Note: the PDK is modified. The flow below ran on ASAP7 with modified .lib files, in which the cells' delays, pin capacitances and power were randomly rescaled. The results are therefore not those of the original ASAP7. The other PDK files (.lef, .gds, wire RC) are unchanged.

===== config.mk =====
export PLATFORM = asap7
export DESIGN_NAME = shift_req_fifo
export DESIGN_NICKNAME = d
export VERILOG_FILES = /design/src/rtl/shift_req_fifo.sv
export SDC_FILE = /design/constraint.sdc
export NUM_CORES = 1
export LEC_CHECK = 0
export BUFFER_PORTS_ARGS = -buffer_cell BUFx2_ASAP7_75t_R
export CELL_PAD_IN_SITES_DETAIL_PLACEMENT = 2
export CELL_PAD_IN_SITES_GLOBAL_PLACEMENT = 2
export CORE_ASPECT_RATIO = 1.25
export CORE_MARGIN = 0.75
export CORE_UTILIZATION = 40
export CORNER = TC
export CTS_BUF_LIST = BUFx4_ASAP7_75t_R BUFx8_ASAP7_75t_R
export CTS_CLUSTER_DIAMETER = 40
export DETAILED_ROUTE_END_ITERATION = 16
export PLACE_DENSITY_LB_ADDON = 0.2
export RECOVER_POWER = 25
export SETUP_SLACK_MARGIN = 40.0
export SLEW_MARGIN = 20
export SYNTH_ARGS = -nofsm -noshare
export SYNTH_HDL_FRONTEND = slang
export SYNTH_SLANG_ARGS = --single-unit
export TC_NLDM_LIB_FILES = /design/modified/asap7sc7p5t_AO_RVT_TT_nldm_211120.lib /design/modified/asap7sc7p5t_INVBUF_RVT_TT_nldm_220122.lib /design/modified/asap7sc7p5t_OA_RVT_TT_nldm_211120.lib /design/modified/asap7sc7p5t_SIMPLE_RVT_TT_nldm_211120.lib /design/modified/asap7sc7p5t_SEQ_RVT_TT_nldm_220123.lib

===== constraint.sdc =====
# times in ps, capacitances in fF
create_clock -name clk -period 190 [get_ports clk]
set_input_delay 19 -clock clk [delete_from_list [all_inputs] [get_ports clk]]
set_output_delay 19 -clock clk [all_outputs]
set_load 2 [all_outputs]

===== src/rtl/shift_req_fifo.sv =====
// -----------------------------------------------------------------------------
// shift_req_fifo
//
// Request buffer placed directly in front of the 4-bit combinational barrel
// shifter. Requests {data, shift amount} arrive over a valid/ready handshake,
// are held in strict FIFO order, and the oldest one is presented on the
// shifter's X/shift inputs together with out_valid. The consumer samples the
// shifter result while out_valid is high and acknowledges with out_ready.
//
// Optional feature macro: SHIFT_REQ_COUNT_EN
//   defined   -> output port `count` exists and reports current occupancy
//   undefined -> no `count` port; all other behaviour identical
//
// Ports:
//   clk        in   rising-edge clock
//   rst_n      in   asynchronous active-low reset (clears pointers/occupancy)
//   in_valid   in   producer has a request
//   in_ready   out  FIFO can accept (not full)
//   in_data    in   request data              [DATA_W]
//   in_shift   in   request shift amount      [SHIFT_W]
//   out_valid  out  head entry valid (not empty)
//   out_ready  in   consumer takes the head entry this cycle
//   X          out  head data to shifter, zero when empty   [DATA_W]
//   shift      out  head shift to shifter, zero when empty  [SHIFT_W]
//   count      out  occupancy (only with SHIFT_REQ_COUNT_EN) [$clog2(DEPTH)+1]
//
// All outputs are decoded from registers only; no input reaches an output
// combinationally.
// -----------------------------------------------------------------------------
module shift_req_fifo #(
    parameter int DEPTH   = 4,
    parameter int DATA_W  = 4,
    parameter int SHIFT_W = 2
) (
    input  logic                     clk,
    input  logic                     rst_n,
    input  logic                     in_valid,
    output logic                     in_ready,
    input  logic [DATA_W-1:0]        in_data,
    input  logic [SHIFT_W-1:0]       in_shift,
    output logic                     out_valid,
    input  logic                     out_ready,
    output logic [DATA_W-1:0]        X,
`ifdef SHIFT_REQ_COUNT_EN
    output logic [SHIFT_W-1:0]       shift,
    output logic [$clog2(DEPTH):0]   count
`else
    output logic [SHIFT_W-1:0]       shift
`endif
);

    localparam int PTR_W = $clog2(DEPTH);
    localparam int OCC_W = PTR_W + 1;
    localparam int ENT_W = DATA_W + SHIFT_W;

    // Storage is intentionally not reset; only pointers and occupancy are.
    logic [ENT_W-1:0] r_mem [DEPTH];
    logic [PTR_W-1:0] r_wr_ptr;
    logic [PTR_W-1:0] r_rd_ptr;
    logic [OCC_W-1:0] r_occ;

    logic             w_not_full;
    logic             w_not_empty;
    logic             w_push;
    logic             w_pop;
    logic [ENT_W-1:0] w_head;

    // Handshake qualification. A full FIFO refuses a push even when a pop
    // happens in the same cycle, so in_ready never depends on out_ready.
    always_comb begin
        w_not_full  = (r_occ != OCC_W'(DEPTH));
        w_not_empty = (r_occ != {OCC_W{1'b0}});
        w_push      = in_valid  && w_not_full;
        w_pop       = out_ready && w_not_empty;
        w_head      = r_mem[r_rd_ptr];
    end

    // Pointer and occupancy state; pointers wrap naturally at DEPTH.
    always_ff @(posedge clk or negedge rst_n) begin
        if (!rst_n) begin
            r_wr_ptr <= {PTR_W{1'b0}};
            r_rd_ptr <= {PTR_W{1'b0}};
            r_occ    <= {OCC_W{1'b0}};
        end else begin
            if (w_push) begin
                r_wr_ptr <= r_wr_ptr + PTR_W'(1);
            end
            if (w_pop) begin
                r_rd_ptr <= r_rd_ptr + PTR_W'(1);
            end
            case ({w_push, w_pop})
                2'b10:   r_occ <= r_occ + OCC_W'(1);
                2'b01:   r_occ <= r_occ - OCC_W'(1);
                default: r_occ <= r_occ;
            endcase
        end
    end

    // Request storage write port.
    always_ff @(posedge clk) begin
        if (w_push) begin
            r_mem[r_wr_ptr] <= {in_data, in_shift};
        end
    end

    // Output decode: head entry when non-empty, forced zero otherwise so the
    // shifter sees a quiet input while nothing is pending.
    always_comb begin
        in_ready  = w_not_full;
        out_valid = w_not_empty;
        X         = {DATA_W{1'b0}};
        shift     = {SHIFT_W{1'b0}};
        if (w_not_empty) begin
            X     = w_head[ENT_W-1:SHIFT_W];
            shift = w_head[SHIFT_W-1:0];
        end else begin
            X     = {DATA_W{1'b0}};
            shift = {SHIFT_W{1'b0}};
        end
    end

`ifdef SHIFT_REQ_COUNT_EN
    // Occupancy export.
    always_comb begin
        count = r_occ;
    end
`endif

endmodule


===== asap7_excerpts/config.mk =====
# From asap7/config.mk (excerpt)
# A value set with ?= is a default, which the design's own settings replace.
export DONT_USE_CELLS          = *x1p*_ASAP7* *xp*_ASAP7*
export DONT_USE_CELLS          += SDF* ICG*
export MIN_ROUTING_LAYER       ?= M2
export MIN_CLK_ROUTING_LAYER   ?= M4
export MAX_ROUTING_LAYER       ?= M7

===== asap7_excerpts/tech.lef =====
# From asap7/lef/asap7_tech_1x_201209.lef (excerpt)
LAYER M1
  TYPE ROUTING ;
  DIRECTION VERTICAL ;
  PITCH 0.036 ;
  WIDTH 0.018 ;
END M1
LAYER M2
  TYPE ROUTING ;
  DIRECTION HORIZONTAL ;
  WIDTH 0.018 ;
  PITCH 0.045 0.036 ;
END M2
LAYER M3
  TYPE ROUTING ;
  DIRECTION VERTICAL ;
  PITCH 0.036 ;
  WIDTH 0.018 ;
END M3
LAYER M4
  TYPE ROUTING ;
  DIRECTION HORIZONTAL ;
  PITCH 0.048 ;
  WIDTH 0.024 ;
END M4
LAYER M5
  TYPE ROUTING ;
  DIRECTION VERTICAL ;
  PITCH 0.048 ;
  WIDTH 0.024 ;
END M5
LAYER M6
  TYPE ROUTING ;
  DIRECTION HORIZONTAL ;
  PITCH 0.064 ;
  WIDTH 0.032 ;
END M6
LAYER M7
  TYPE ROUTING ;
  DIRECTION VERTICAL ;
  PITCH 0.064 ;
  WIDTH 0.032 ;
  TYPE ROUTING ;
  DIRECTION VERTICAL ;
END M7
# From asap7/lef/asap7sc7p5t_28_R_1x_220121a.lef (excerpt)
SITE asap7sc7p5t
  CLASS CORE ;
  SIZE 0.054 BY 0.270 ;
END asap7sc7p5t

===== asap7_excerpts/setRC.tcl =====
# From asap7/setRC.tcl (excerpt)
# kohm/um and fF/um, for estimates until the routed wires are extracted.
set_layer_rc -layer M2 -resistance 4.62311E-02 -capacitance 1.84542E-01
set_layer_rc -layer M3 -resistance 3.63251E-02 -capacitance 1.53955E-01
set_layer_rc -layer M4 -resistance 2.03083E-02 -capacitance 1.89434E-01
set_layer_rc -layer M5 -resistance 1.93005E-02 -capacitance 1.71593E-01
set_layer_rc -layer M6 -resistance 1.18619E-02 -capacitance 1.76146E-01
set_layer_rc -layer M7 -resistance 1.25311E-02 -capacitance 1.47030E-01
set_wire_rc -signal -resistance 3.23151E-02 -capacitance 1.73323E-01
set_wire_rc -clock -resistance 5.13971E-02 -capacitance 1.44549E-01

===== asap7_excerpts/modified/cells.lib =====
/* modified .lib (not the original values) */
/* An excerpt, not the whole library; the values are the modified ones that the flow read. Cells:
   for some kinds of gate, the type with the most total area after synthesis. It also covers part of
   the worst setup path after layout. Some of that path's arcs have their delay table, with only the
   index points near the path's slews and loads. Where several tables fit an arc's edges, the
   slowest sets its delay; tables that set no delay on this path are left out. The other tables are
   samples, cut to their first index points. All files have the units and conditions of the first.
   Other cells, attributes and tables are omitted. */
/* /design/modified/asap7sc7p5t_AO_RVT_TT_nldm_211120.lib (modified) */
library (asap7sc7p5t_AO_RVT_TT_nldm_211120) {
  delay_model : table_lookup;
  capacitive_load_unit (1,ff);
  leakage_power_unit : "1pW";
  time_unit : "1ps";
  voltage_unit : "1V";
  nom_voltage : 0.7;
  lu_table_template (delay_template_7x7_x1) {
    variable_1 : input_net_transition;
    variable_2 : total_output_net_capacitance;
  }
  cell (AO21x1_ASAP7_75t_R) {
    area : 0.08748;
    leakage_power () {
      value : 115.266;
    }
    pin (Y) {
      direction : output;
      function : "(A1 * A2) + (B)";
      timing () {
        related_pin : "A1";
        timing_sense : positive_unate;
        timing_type : combinational;
        cell_rise (delay_template_7x7_x1) {
          index_1 ("5, 10");
          index_2 ("0.72, 1.44");
          values ( \
            "12.4531, 14.8973", \
            "13.2806, 15.7236" \
          );
        }
      }
    }
    pin (A1) {
      direction : input;
      capacitance : 0.43926;
    }
    pin (A2) {
      direction : input;
      capacitance : 0.450316;
    }
    pin (B) {
      direction : input;
      capacitance : 0.450882;
    }
  }
}
/* /design/modified/asap7sc7p5t_INVBUF_RVT_TT_nldm_220122.lib (modified) */
library (asap7sc7p5t_INVBUF_RVT_TT_nldm_211120) {
  lu_table_template (delay_template_7x7_x1) {
    variable_1 : input_net_transition;
    variable_2 : total_output_net_capacitance;
  }
  cell (BUFx10_ASAP7_75t_R) {
    area : 0.20412;
    pin (Y) {
      direction : output;
      function : "A";
      timing () {
        related_pin : "A";
        timing_sense : positive_unate;
        timing_type : combinational;
        cell_rise (delay_template_7x7_x1) {
          index_1 ("20, 40, 80");
          index_2 ("5.76, 11.52, 23.04");
          values ( \
            "18.2417, 20.5237, 24.4735", \
            "22.7983, 25.1121, 29.012", \
            "29.1692, 31.5926, 35.6343" \
          );
        }
      }
    }
    pin (A) {
      direction : input;
      capacitance : 0.929344;
    }
  }
  cell (BUFx2_ASAP7_75t_R) {
    area : 0.0729;
    pin (Y) {
      direction : output;
      function : "A";
      timing () {
        related_pin : "A";
        timing_sense : positive_unate;
        timing_type : combinational;
        cell_fall (delay_template_7x7_x1) {
          index_1 ("5, 10");
          index_2 ("1.44, 2.88");
          values ( \
            "13.4824, 15.7079", \
            "14.7126, 16.954" \
          );
        }
      }
    }
    pin (A) {
      direction : input;
      capacitance : 0.411395;
    }
  }
  cell (BUFx6f_ASAP7_75t_R) {
    area : 0.1458;
    leakage_power () {
      value : 225.1;
    }
    pin (Y) {
      direction : output;
      function : "A";
    }
    pin (A) {
      direction : input;
      capacitance : 0.92621;
    }
  }
  cell (INVx1_ASAP7_75t_R) {
    area : 0.04374;
    leakage_power () {
      value : 41.4386;
    }
    pin (Y) {
      direction : output;
      function : "!A";
      timing () {
        related_pin : "A";
        timing_sense : negative_unate;
        timing_type : combinational;
        cell_rise (delay_template_7x7_x1) {
          index_1 ("5, 10, 20");
          index_2 ("0.72, 1.44, 2.88");
          values ( \
            "8.77208, 12.4984, 19.7809", \
            "11.0482, 14.7522, 21.9874", \
            "14.7234, 19.3911, 26.879" \
          );
        }
      }
    }
    pin (A) {
      direction : input;
      capacitance : 0.446348;
    }
  }
}
/* /design/modified/asap7sc7p5t_OA_RVT_TT_nldm_211120.lib (modified) */
library (asap7sc7p5t_OA_RVT_TT_nldm_211120) {
  lu_table_template (delay_template_7x7_x1) {
    variable_1 : input_net_transition;
    variable_2 : total_output_net_capacitance;
  }
  power_lut_template (power_template_7x7_x1) {
    variable_1 : input_transition_time;
    variable_2 : total_output_net_capacitance;
  }
  cell (OA211x2_ASAP7_75t_R) {
    area : 0.11664;
    pin (Y) {
      direction : output;
      function : "(A1 * B * C) + (A2 * B * C)";
      timing () {
        related_pin : "B";
        timing_sense : positive_unate;
        timing_type : combinational;
        when : "(A1 * A2 * C)";
        cell_fall (delay_template_7x7_x1) {
          index_1 ("5, 10, 20, 40");
          index_2 ("1.44, 2.88");
          values ( \
            "36.4936, 40.6631", \
            "38.3088, 42.5132", \
            "41.7412, 45.9254", \
            "49.6369, 53.7657" \
          );
        }
      }
    }
    pin (A1) {
      direction : input;
      capacitance : 0.395355;
    }
    pin (A2) {
      direction : input;
      capacitance : 0.418695;
    }
    pin (B) {
      direction : input;
      capacitance : 0.318988;
    }
    pin (C) {
      direction : input;
      capacitance : 0.327608;
    }
  }
  cell (OA21x2_ASAP7_75t_R) {
    area : 0.10206;
    leakage_power () {
      value : 80.0199;
    }
    pin (Y) {
      direction : output;
      function : "(A1 * B) + (A2 * B)";
      timing () {
        related_pin : "A1";
        timing_sense : positive_unate;
        timing_type : combinational;
        cell_fall (delay_template_7x7_x1) {
          index_1 ("10, 20");
          index_2 ("1.44, 2.88");
          values ( \
            "26.1215, 29.7373", \
            "28.746, 32.3576" \
          );
        }
      }
      internal_power () {
        related_pin : "B";
        when : "(!A1 * A2)";
        rise_power (power_template_7x7_x1) {
          index_1 ("5, 10");
          index_2 ("1.44, 2.88");
          values ( \
            "0.175065, 0.183525", \
            "0.171332, 0.179537" \
          );
        }
      }
    }
    pin (A1) {
      direction : input;
      capacitance : 0.449294;
    }
    pin (A2) {
      direction : input;
      capacitance : 0.473762;
    }
    pin (B) {
      direction : input;
      capacitance : 0.46385;
    }
  }
}
/* /design/modified/asap7sc7p5t_SIMPLE_RVT_TT_nldm_211120.lib (modified) */
library (asap7sc7p5t_SIMPLE_RVT_TT_nldm_211120) {
  lu_table_template (delay_template_7x7_x1) {
    variable_1 : input_net_transition;
    variable_2 : total_output_net_capacitance;
  }
  power_lut_template (power_template_7x7_x1) {
    variable_1 : input_transition_time;
    variable_2 : total_output_net_capacitance;
  }
  cell (AND3x1_ASAP7_75t_R) {
    area : 0.08748;
    leakage_power () {
      value : 97.7372;
    }
    pin (Y) {
      direction : output;
      function : "(A * B * C)";
      timing () {
        related_pin : "A";
        timing_sense : positive_unate;
        timing_type : combinational;
        cell_rise (delay_template_7x7_x1) {
          index_1 ("5, 10, 20");
          index_2 ("0.72, 1.44, 2.88");
          values ( \
            "18.8368, 22.0896, 27.6526", \
            "19.9511, 23.2447, 28.7438", \
            "22.416, 25.6148, 31.1681" \
          );
        }
      }
    }
    pin (A) {
      direction : input;
      capacitance : 0.424624;
    }
    pin (B) {
      direction : input;
      capacitance : 0.398171;
    }
    pin (C) {
      direction : input;
      capacitance : 0.397649;
    }
  }
  cell (NAND2x1_ASAP7_75t_R) {
    area : 0.08748;
    leakage_power () {
      value : 76.6378;
    }
    pin (Y) {
      direction : output;
      function : "(!A) + (!B)";
      timing () {
        related_pin : "B";
        timing_sense : negative_unate;
        timing_type : combinational;
        cell_fall (delay_template_7x7_x1) {
          index_1 ("20, 40");
          index_2 ("0.72, 1.44, 2.88");
          values ( \
            "12.8719, 16.5171, 22.3596", \
            "16.2587, 21.293, 29.1905" \
          );
        }
      }
      internal_power () {
        related_pin : "B";
        rise_power (power_template_7x7_x1) {
          index_1 ("5, 10, 20");
          index_2 ("0.72, 1.44, 2.88");
          values ( \
            "0.193895, 0.201608, 0.207855", \
            "0.186267, 0.19231, 0.1993", \
            "0.178721, 0.183319, 0.190284" \
          );
        }
      }
    }
    pin (A) {
      direction : input;
      capacitance : 0.950576;
    }
    pin (B) {
      direction : input;
      capacitance : 0.950718;
    }
  }
  cell (NOR2x1_ASAP7_75t_R) {
    area : 0.08748;
    leakage_power () {
      value : 63.1884;
    }
    pin (Y) {
      direction : output;
      function : "(!A * !B)";
      timing () {
        related_pin : "A";
        timing_sense : negative_unate;
        timing_type : combinational;
        cell_rise (delay_template_7x7_x1) {
          index_1 ("5, 10, 20");
          index_2 ("0.72, 1.44, 2.88");
          values ( \
            "12.2499, 15.953, 23.2483", \
            "14.2345, 17.9669, 25.3", \
            "17.3855, 21.5386, 28.9111" \
          );
        }
      }
    }
    pin (A) {
      direction : input;
      capacitance : 0.881197;
    }
    pin (B) {
      direction : input;
      capacitance : 0.895118;
    }
  }
  cell (OR3x1_ASAP7_75t_R) {
    area : 0.08748;
    leakage_power () {
      value : 49.3933;
    }
    pin (Y) {
      direction : output;
      function : "(A) + (B) + (C)";
      timing () {
        related_pin : "A";
        timing_sense : positive_unate;
        timing_type : combinational;
        cell_rise (delay_template_7x7_x1) {
          index_1 ("5, 10, 20");
          index_2 ("0.72, 1.44, 2.88");
          values ( \
            "9.84548, 12.1101, 16.4137", \
            "11.0855, 13.3458, 17.6563", \
            "13.213, 15.4788, 19.794" \
          );
        }
      }
    }
    pin (A) {
      direction : input;
      capacitance : 0.561934;
    }
    pin (B) {
      direction : input;
      capacitance : 0.525409;
    }
    pin (C) {
      direction : input;
      capacitance : 0.525681;
    }
  }
  cell (TIEHIx1_ASAP7_75t_R) {
    area : 0.04374;
    leakage_power () {
      value : 0.84176;
    }
    pin (H) {
      direction : output;
      function : "1";
    }
  }
  cell (XNOR2x2_ASAP7_75t_R) {
    area : 0.16038;
    leakage_power () {
      value : 144.288;
    }
    pin (Y) {
      direction : output;
      function : "(A * B) + (!A * !B)";
      timing () {
        related_pin : "A";
        timing_sense : positive_unate;
        timing_type : combinational;
        when : "B";
        cell_rise (delay_template_7x7_x1) {
          index_1 ("5, 10");
          index_2 ("1.44, 2.88, 5.76");
          values ( \
            "15.4174, 18.0193, 22.4877", \
            "16.2303, 18.8319, 23.3011" \
          );
        }
      }
    }
    pin (A) {
      direction : input;
      capacitance : 0.943475;
    }
    pin (B) {
      direction : input;
      capacitance : 0.912138;
    }
  }
}
/* /design/modified/asap7sc7p5t_SEQ_RVT_TT_nldm_220123.lib (modified) */
library (asap7sc7p5t_SEQ_RVT_TT_nldm_220123) {
  lu_table_template (delay_template_7x7) {
    variable_1 : input_net_transition;
    variable_2 : total_output_net_capacitance;
  }
  power_lut_template (passive_power_template_7x1) {
    variable_1 : input_transition_time;
  }
  cell (DFFASRHQNx1_ASAP7_75t_R) {
    area : 0.37908;
    pin (QN) {
      direction : output;
      function : "IQN";
      timing () {
        related_pin : "CLK";
        timing_sense : non_unate;
        timing_type : rising_edge;
        cell_rise (delay_template_7x7) {
          index_1 ("10, 20");
          index_2 ("1.44, 2.88, 5.76");
          values ( \
            "40.155, 46.044, 55.7785", \
            "42.4821, 48.3648, 58.0959" \
          );
        }
      }
    }
    pin (CLK) {
      direction : input;
      capacitance : 0.361061;
    }
    pin (D) {
      direction : input;
      capacitance : 0.43811;
    }
    pin (RESETN) {
      direction : input;
      capacitance : 0.577036;
    }
    pin (SETN) {
      direction : input;
      capacitance : 0.841971;
    }
    ff (IQN,IQNN) {
      clear : "!SETN";
      clocked_on : "CLK";
      next_state : "!D";
      preset : "!RESETN";
    }
  }
  cell (DFFHQNx1_ASAP7_75t_R) {
    area : 0.2916;
    leakage_power () {
      value : 183.79;
    }
    pin (QN) {
      direction : output;
      function : "IQN";
    }
    pin (CLK) {
      direction : input;
      capacitance : 0.370294;
      internal_power () {
        when : "(!D * !QN)";
        fall_power (passive_power_template_7x1) {
          index_1 ("5, 10");
          values ( \
            "0.763203, 0.758639" \
          );
        }
      }
    }
    pin (D) {
      direction : input;
      capacitance : 0.435881;
    }
    ff (IQN,IQNN) {
      clocked_on : "CLK";
      next_state : "!D";
    }
  }
}

Results with the modified .lib:
After elaboration in Yosys (flattened, before gate mapping):

Memory sizes are Yosys's and may differ from the RTL's.
Index checks and enable logic that the tools add are counted.

* $add $sub $neg: 4
* $mul: 0
* div/mod/pow operators: 0
* order comparisons: 0
* equality and inequality tests: 3
* shift operators: 0
* mux-type cells: 5
* bitwise gates (word level): 0
* reduce and logical (&&, ||, !) cells: 4

Operators with widths (count)
* $pmux W3 S2: 1
* $add A2 B1 Y2 const B: 2
* $mux W4: 1
* $add A3 B1 Y3 const B: 1
* $ne A3 B3 Y1 const B: 1
* $reduce_bool A3 Y1: 1
* $sub A3 B1 Y3 const B: 1
* $eq A2 B1 Y1 const B: 1
* $eq A2 B2 Y1 const B: 1
* $logic_and A1 B1 Y1: 2
* $mux W1: 2
* $mux W2: 1
* $reduce_bool A2 Y1: 1

* register bits after elaboration: 7
* latch bits: 0
* RAM bits: 24
* ROM bits: 0
* input bits: 10
* output and inout port bits: 8
* logic and storage cells: 20
* memories: 1

Memories
* r_mem: depth 4, width 6, read ports 1, clocked after memory_dff 0, wr ports 1, line 57 `logic [ENT_W-1:0] r_mem [DEPTH];`

Longest topological paths before layout:

* word-level depth: 4
* depth in mapped cells: 6
* mapped depth without buffers: 4

Worst setup path after synthesis:

No wires, ideal clock.

* path type: reg2out
* start point: register r_rd_ptr[0]
* end point: output port X[2]
* arrival time: 146.6 ps
* data required time: 171.0 ps
* slack: 24.4 ps
* cell stages (with the launch flop): 6
* path buffers: 2
* path through: DFFASRHQNx1 BUFx3 BUFx3 NAND2x1 OA211x2 OA21x2

* cells in the longest elaborated chain, start to end: 2

RTL lines
* from (decl): line 59 `logic [PTR_W-1:0] r_rd_ptr;`
* from (signal assigned): line 82 `r_rd_ptr <= {PTR_W{1'b0}};`
* from (signal assigned): line 89 `r_rd_ptr <= r_rd_ptr + PTR_W'(1);`
* $mem_v2 Z4 W6
* $mux W4: line 113 `if (w_not_empty) begin`
* to (decl): line 43 `output logic [DATA_W-1:0] X,`

Every way passes these cells.

Worst setup path after layout:

Same ends and word-level chain as after synthesis.

Use of the excerpt's cells after synthesis:

Instances and area
* DFFHQNx1: count 24, total area 6.998 µm²
* DFFASRHQNx1: count 7, total area 2.654 µm²
* NAND2x1: count 28, total area 2.449 µm²
* OA21x2: count 18, total area 1.837 µm²
* OA211x2: count 14, total area 1.633 µm²
* AO21x1: count 14, total area 1.225 µm²
* AND3x1: count 10, total area 0.875 µm²
* INVx1: count 16, total area 0.700 µm²
* NOR2x1: count 7, total area 0.612 µm²
* XNOR2x2: count 3, total area 0.481 µm²
* BUFx6f: count 3, total area 0.437 µm²
* OR3x1: count 3, total area 0.262 µm²
* BUFx2: count 3, total area 0.219 µm²
* TIEHIx1: count 1, total area 0.044 µm²
* other types (15): count 23, total area 3.047 µm²
* total: count 174, total area 23.474 µm²

Slew, load and delay along the final worst setup path:

Loads are pin plus wire capacitance. Wire resistance can move a delay away from a plain table lookup.

* path type: reg2out
* clock arrival at the launching flip-flop: 37.6 ps

Arcs
* DFFASRHQNx1: pins CLK -> QN, edges rise -> rise, input wire delay 0.0 ps, input transition 14.1 ps, output load 1.85 fF, cell delay 42.7 ps
* BUFx10: pins A -> Y, edges rise -> rise, input wire delay 0.2 ps, input transition 21.1 ps, output load 19.37 fF, cell delay 21.1 ps
* NAND2x1: pins B -> Y, edges rise -> fall, input wire delay 5.6 ps, input transition 26.2 ps, output load 0.42 fF, cell delay 12.2 ps
* OA211x2: pins B -> Y, edges fall -> fall, input wire delay 0.0 ps, input transition 13.4 ps, output load 0.79 fF, cell delay 37.6 ps
* OA21x2: pins A1 -> Y, edges fall -> fall, input wire delay 0.1 ps, input transition 13.7 ps, output load 0.45 fF, cell delay 24.6 ps
* BUFx2: pins A -> Y, edges fall -> fall, input wire delay 0.0 ps, input transition 8.3 ps, output load 2.14 fF, cell delay 15.3 ps

* arrival time: 197.2 ps
* data required time: 171.0 ps
* slack: -26.2 ps

Results with the modified .lib:
==> results.yml <==
run_status:
  outcome: "finished, violations left"
  violations_in_the_final_reports: "negative setup slack"
setup_path:
  path_delay_family: "compound AO/OA/AOI/OAI gates"
  timing.critical_path.buf_inv: 2
  critPathRequiredTime_ps: 171
  worst_ep_arrival_time_ps: 197
  worst-setup-path-type: "reg2out"
  worst_setup_path_start_kind: "register"
  critical-path-slowest-cell: "DFFASRHQNx1_ASAP7_75t_R"
  timing.critical_path.fanout_max: 13
  critPathMaxStageDelay_ps: 43
  crit_chain: "BUFx10 > NAND2x1 > OA211x2 > OA21x2 > BUFx2"
  end_kind: "primary output"
timing:
  max_slew_margin_pct: 88.4
  fin_tns_setup_ps: -146
  tightest_slew_ps: 37.0
  report.final.setup_viol: 6
  slew_viol_final: 0
  skew_ps: 2.03
  layout_setup_ws_ps: -26.2
  achievable-frequency_mhz: 4630
  unrepaired_setup_endpoints_after_global_routing: "true"
  finalHoldViolations: 0
  final_min_period_over_clock_period_pct: 114
  fin_crit_ps: 216
power:
  total_leakage_power_nw: 19.9
  pwr_density_cell_nw_per_um2: 46700
  ir_drop_mv: 6.34
global_routing:
  first_global_vias: 1760
  grt_overflow: 0
  maximum_number_of_pins_on_one_net_before_global_route_repair: 26
  track_usage_pct: 9.03
  grt_first_pass_wirelength_microns: 878
detailed_routing:
  drt.antenna.violating_nets: 0
  detailed_route_wire_length_microns: 672
  post_drt_wl_per_cell_microns: 2.26
  detail_route.drc_violations: 0
  detailroute.via_count: 1803
  firstDrtPassIters: 4
  first_iter_violations: 31
  viasPerCell: 6.05
clock_network:
  cts_made_buffers: 5
  cts_max_level: 2
  clockRootBuffer: "BUFx4_ASAP7_75t_R"
  cts_num_sinks: 31
  clk-insertion-delay-late_ps: 38
  ctsLongestPathBuffers: 2
  clock_tree_from_tritoncts: "done"
  clk_pin_slew_ps: 14
logic_synthesis:
  synth_cells: 174
  synth.top_cells.by_area: "DFFHQNx1_ASAP7_75t_R, DFFASRHQNx1_ASAP7_75t_R, NAND2x1_ASAP7_75t_R"
  post_synth_design_cell_area_sq_um: 23.5
  ys_dominant_reg_cell: "DFFHQNx1_ASAP7_75t_R"
  synth_largest_type_area_fraction_pct: 29.8
  post-synth-top-area-cell: "DFFHQNx1_ASAP7_75t_R"
  seq_area_frac_synth_pct: 41.1
  post_synth_num_cell_types: 29
  yosys_register_bits: 31
  post_synthesis_average_cell_area_sq_um: 0.135
  synth_async_reset_ratio_pct: 22.6
  synth.top_cells.by_count: "NAND2x1_ASAP7_75t_R, DFFHQNx1_ASAP7_75t_R, OA21x2_ASAP7_75t_R"
  synth.yosys.warnings: 1
  synth_most_common_cell: "NAND2x1_ASAP7_75t_R"
floorplan:
  floorplan.die_area_sq_um: 84.0
  core_area_sq_um: 56.9
  die-height_microns: 10.1
  rows: 31
  initial_core_utilization_pct: 41.2
  chipWidth_microns: 8.35
  top_level_ports: 18
placement:
  gpl.final_weighted_congestion: 0.516
  place.port_buffers: 17
  place_ws_ps: 15.4
  dp_cells: 256
  detail_placement_hpwl_microns: 342
finish:
  fraction_of_final_layout_cells_sized_beyond_drive_strength_1_pct: 58.9
  antenna_cells: 0
  layoutNonFillerInstCount: 298
  final_net_count: 245
  finalCoreUtilization_pct: 57.9
  area_delta_synth_final_pct: 40.6
worst_hold_path:
  holdCritPathClass: "in2async"
flow_run:
  maxCapViolations: 0
-- sequential cells by signal, indices dropped and copies added, names as in the netlist --
name and flops:
r_occ 3, r_mem 24, r_rd_ptr 2, r_wr_ptr 2
-- what timing repair did --
action                                  4_1_cts  5_1_grt
hold buffers                                  2        3
gates cloned                                  1        1
resized for setup                            33       20
endpoints found under the hold margin         7        3
endpoints found under the setup margin       38       38
pin swaps                                    12       13
setup buffers                                18        9
-- cells by family (layout without fill, tap and decap cells) --
group           after synthesis  after routing  synth area share, %
buf+inv                      30             86                 9.63
xor+xnor                      5              5                 3.48
compound gates               50             50                 22.5
other cells                   1              7                0.186
simple gates                 57             57                 23.1
flops                        31             31                 41.1
-- where the power goes --
group	total [mW]	internal, mW	leakage (nW)	switching, mW
combinational	0.858	0.509	14.0	0.349
clock	0.115	0.0571	0.522	0.0575
sequential	0.567	0.481	5.35	0.0859
total	1.54	1.05	19.9	0.493
-- routing by layer --
layer	up-vias	wire [microns]	track usage [%]
M4	19	37	2.51
M2	1029	226	15.1
M1	683	-	-
M3	72	390	22.9
M5	0	18	2.44
M6	0	0	0
M7	-	0	0
-- cell usage in the layout (no fill, tap or decap), drive strengths merged --
cell type  count
AND2           2
AND3          11
AO21          14
AO211          1
AOI21          1
BUF           68
DFFASRHQN      7
DFFHQN        24
INV           18
NAND2         32
NOR2           8
NOR3           1
OA21          18
OA211         14
OAI21          2
OR3            3
TIEHI          7
XNOR2          4
XOR2           1
-- final cells by class --
type,count,area (sq um)
Clock inverter,1,0.0729
Tie cell,7,0.306
Sequential cell,31,9.65
Tap cell,62,1.81
Clock buffer,7,0.714
Timing Repair Buffer,61,6.62
Multi-Input combinational cell,112,13.0
Inverter,17,0.802
Fill cell,367,24.0
-- stage by stage --
| step | cell area (sq um) | hold WS, ps | power [mW] |
|---|---|---|---|
| after floorplan | 24.7 | 4.40 | 1.10 |
| after global placement | 27.0 | 19.0 | 1.16 |
| after detailed placement | 27.0 | 19.2 | 1.18 |
| after CTS | 31.0 | 0.224 | 1.42 |
| after global routing | 33.0 | -0.377 | 1.59 |
| final | 33.0 | 0.493 | 1.54 |
-- worst paths after layout --
kind | start | endpoint | slack (ps) | depth (start not counted)
max | r_rd_ptr[0] | X[2] | -26 | 5
min reg2reg | r_mem[1][2] | r_mem[1][2] | 49 | 2
max reg2reg | r_occ[1] | r_mem[1][0] | 1 | 6
min in group clk | in_data[0] | r_mem[3][2] | 2 | 2
max in group asynchronous | rst_n | r_occ[0] | 179 | 3
min | rst_n | r_occ[1] | 0.5 | 3
-- tightest hold or removal path, stage by stage --
cell,delay (ps)
BUFx2_ASAP7_75t_R,10
BUFx2_ASAP7_75t_R,11
BUFx2_ASAP7_75t_R,17
Power figures use the tool's default switching activity.
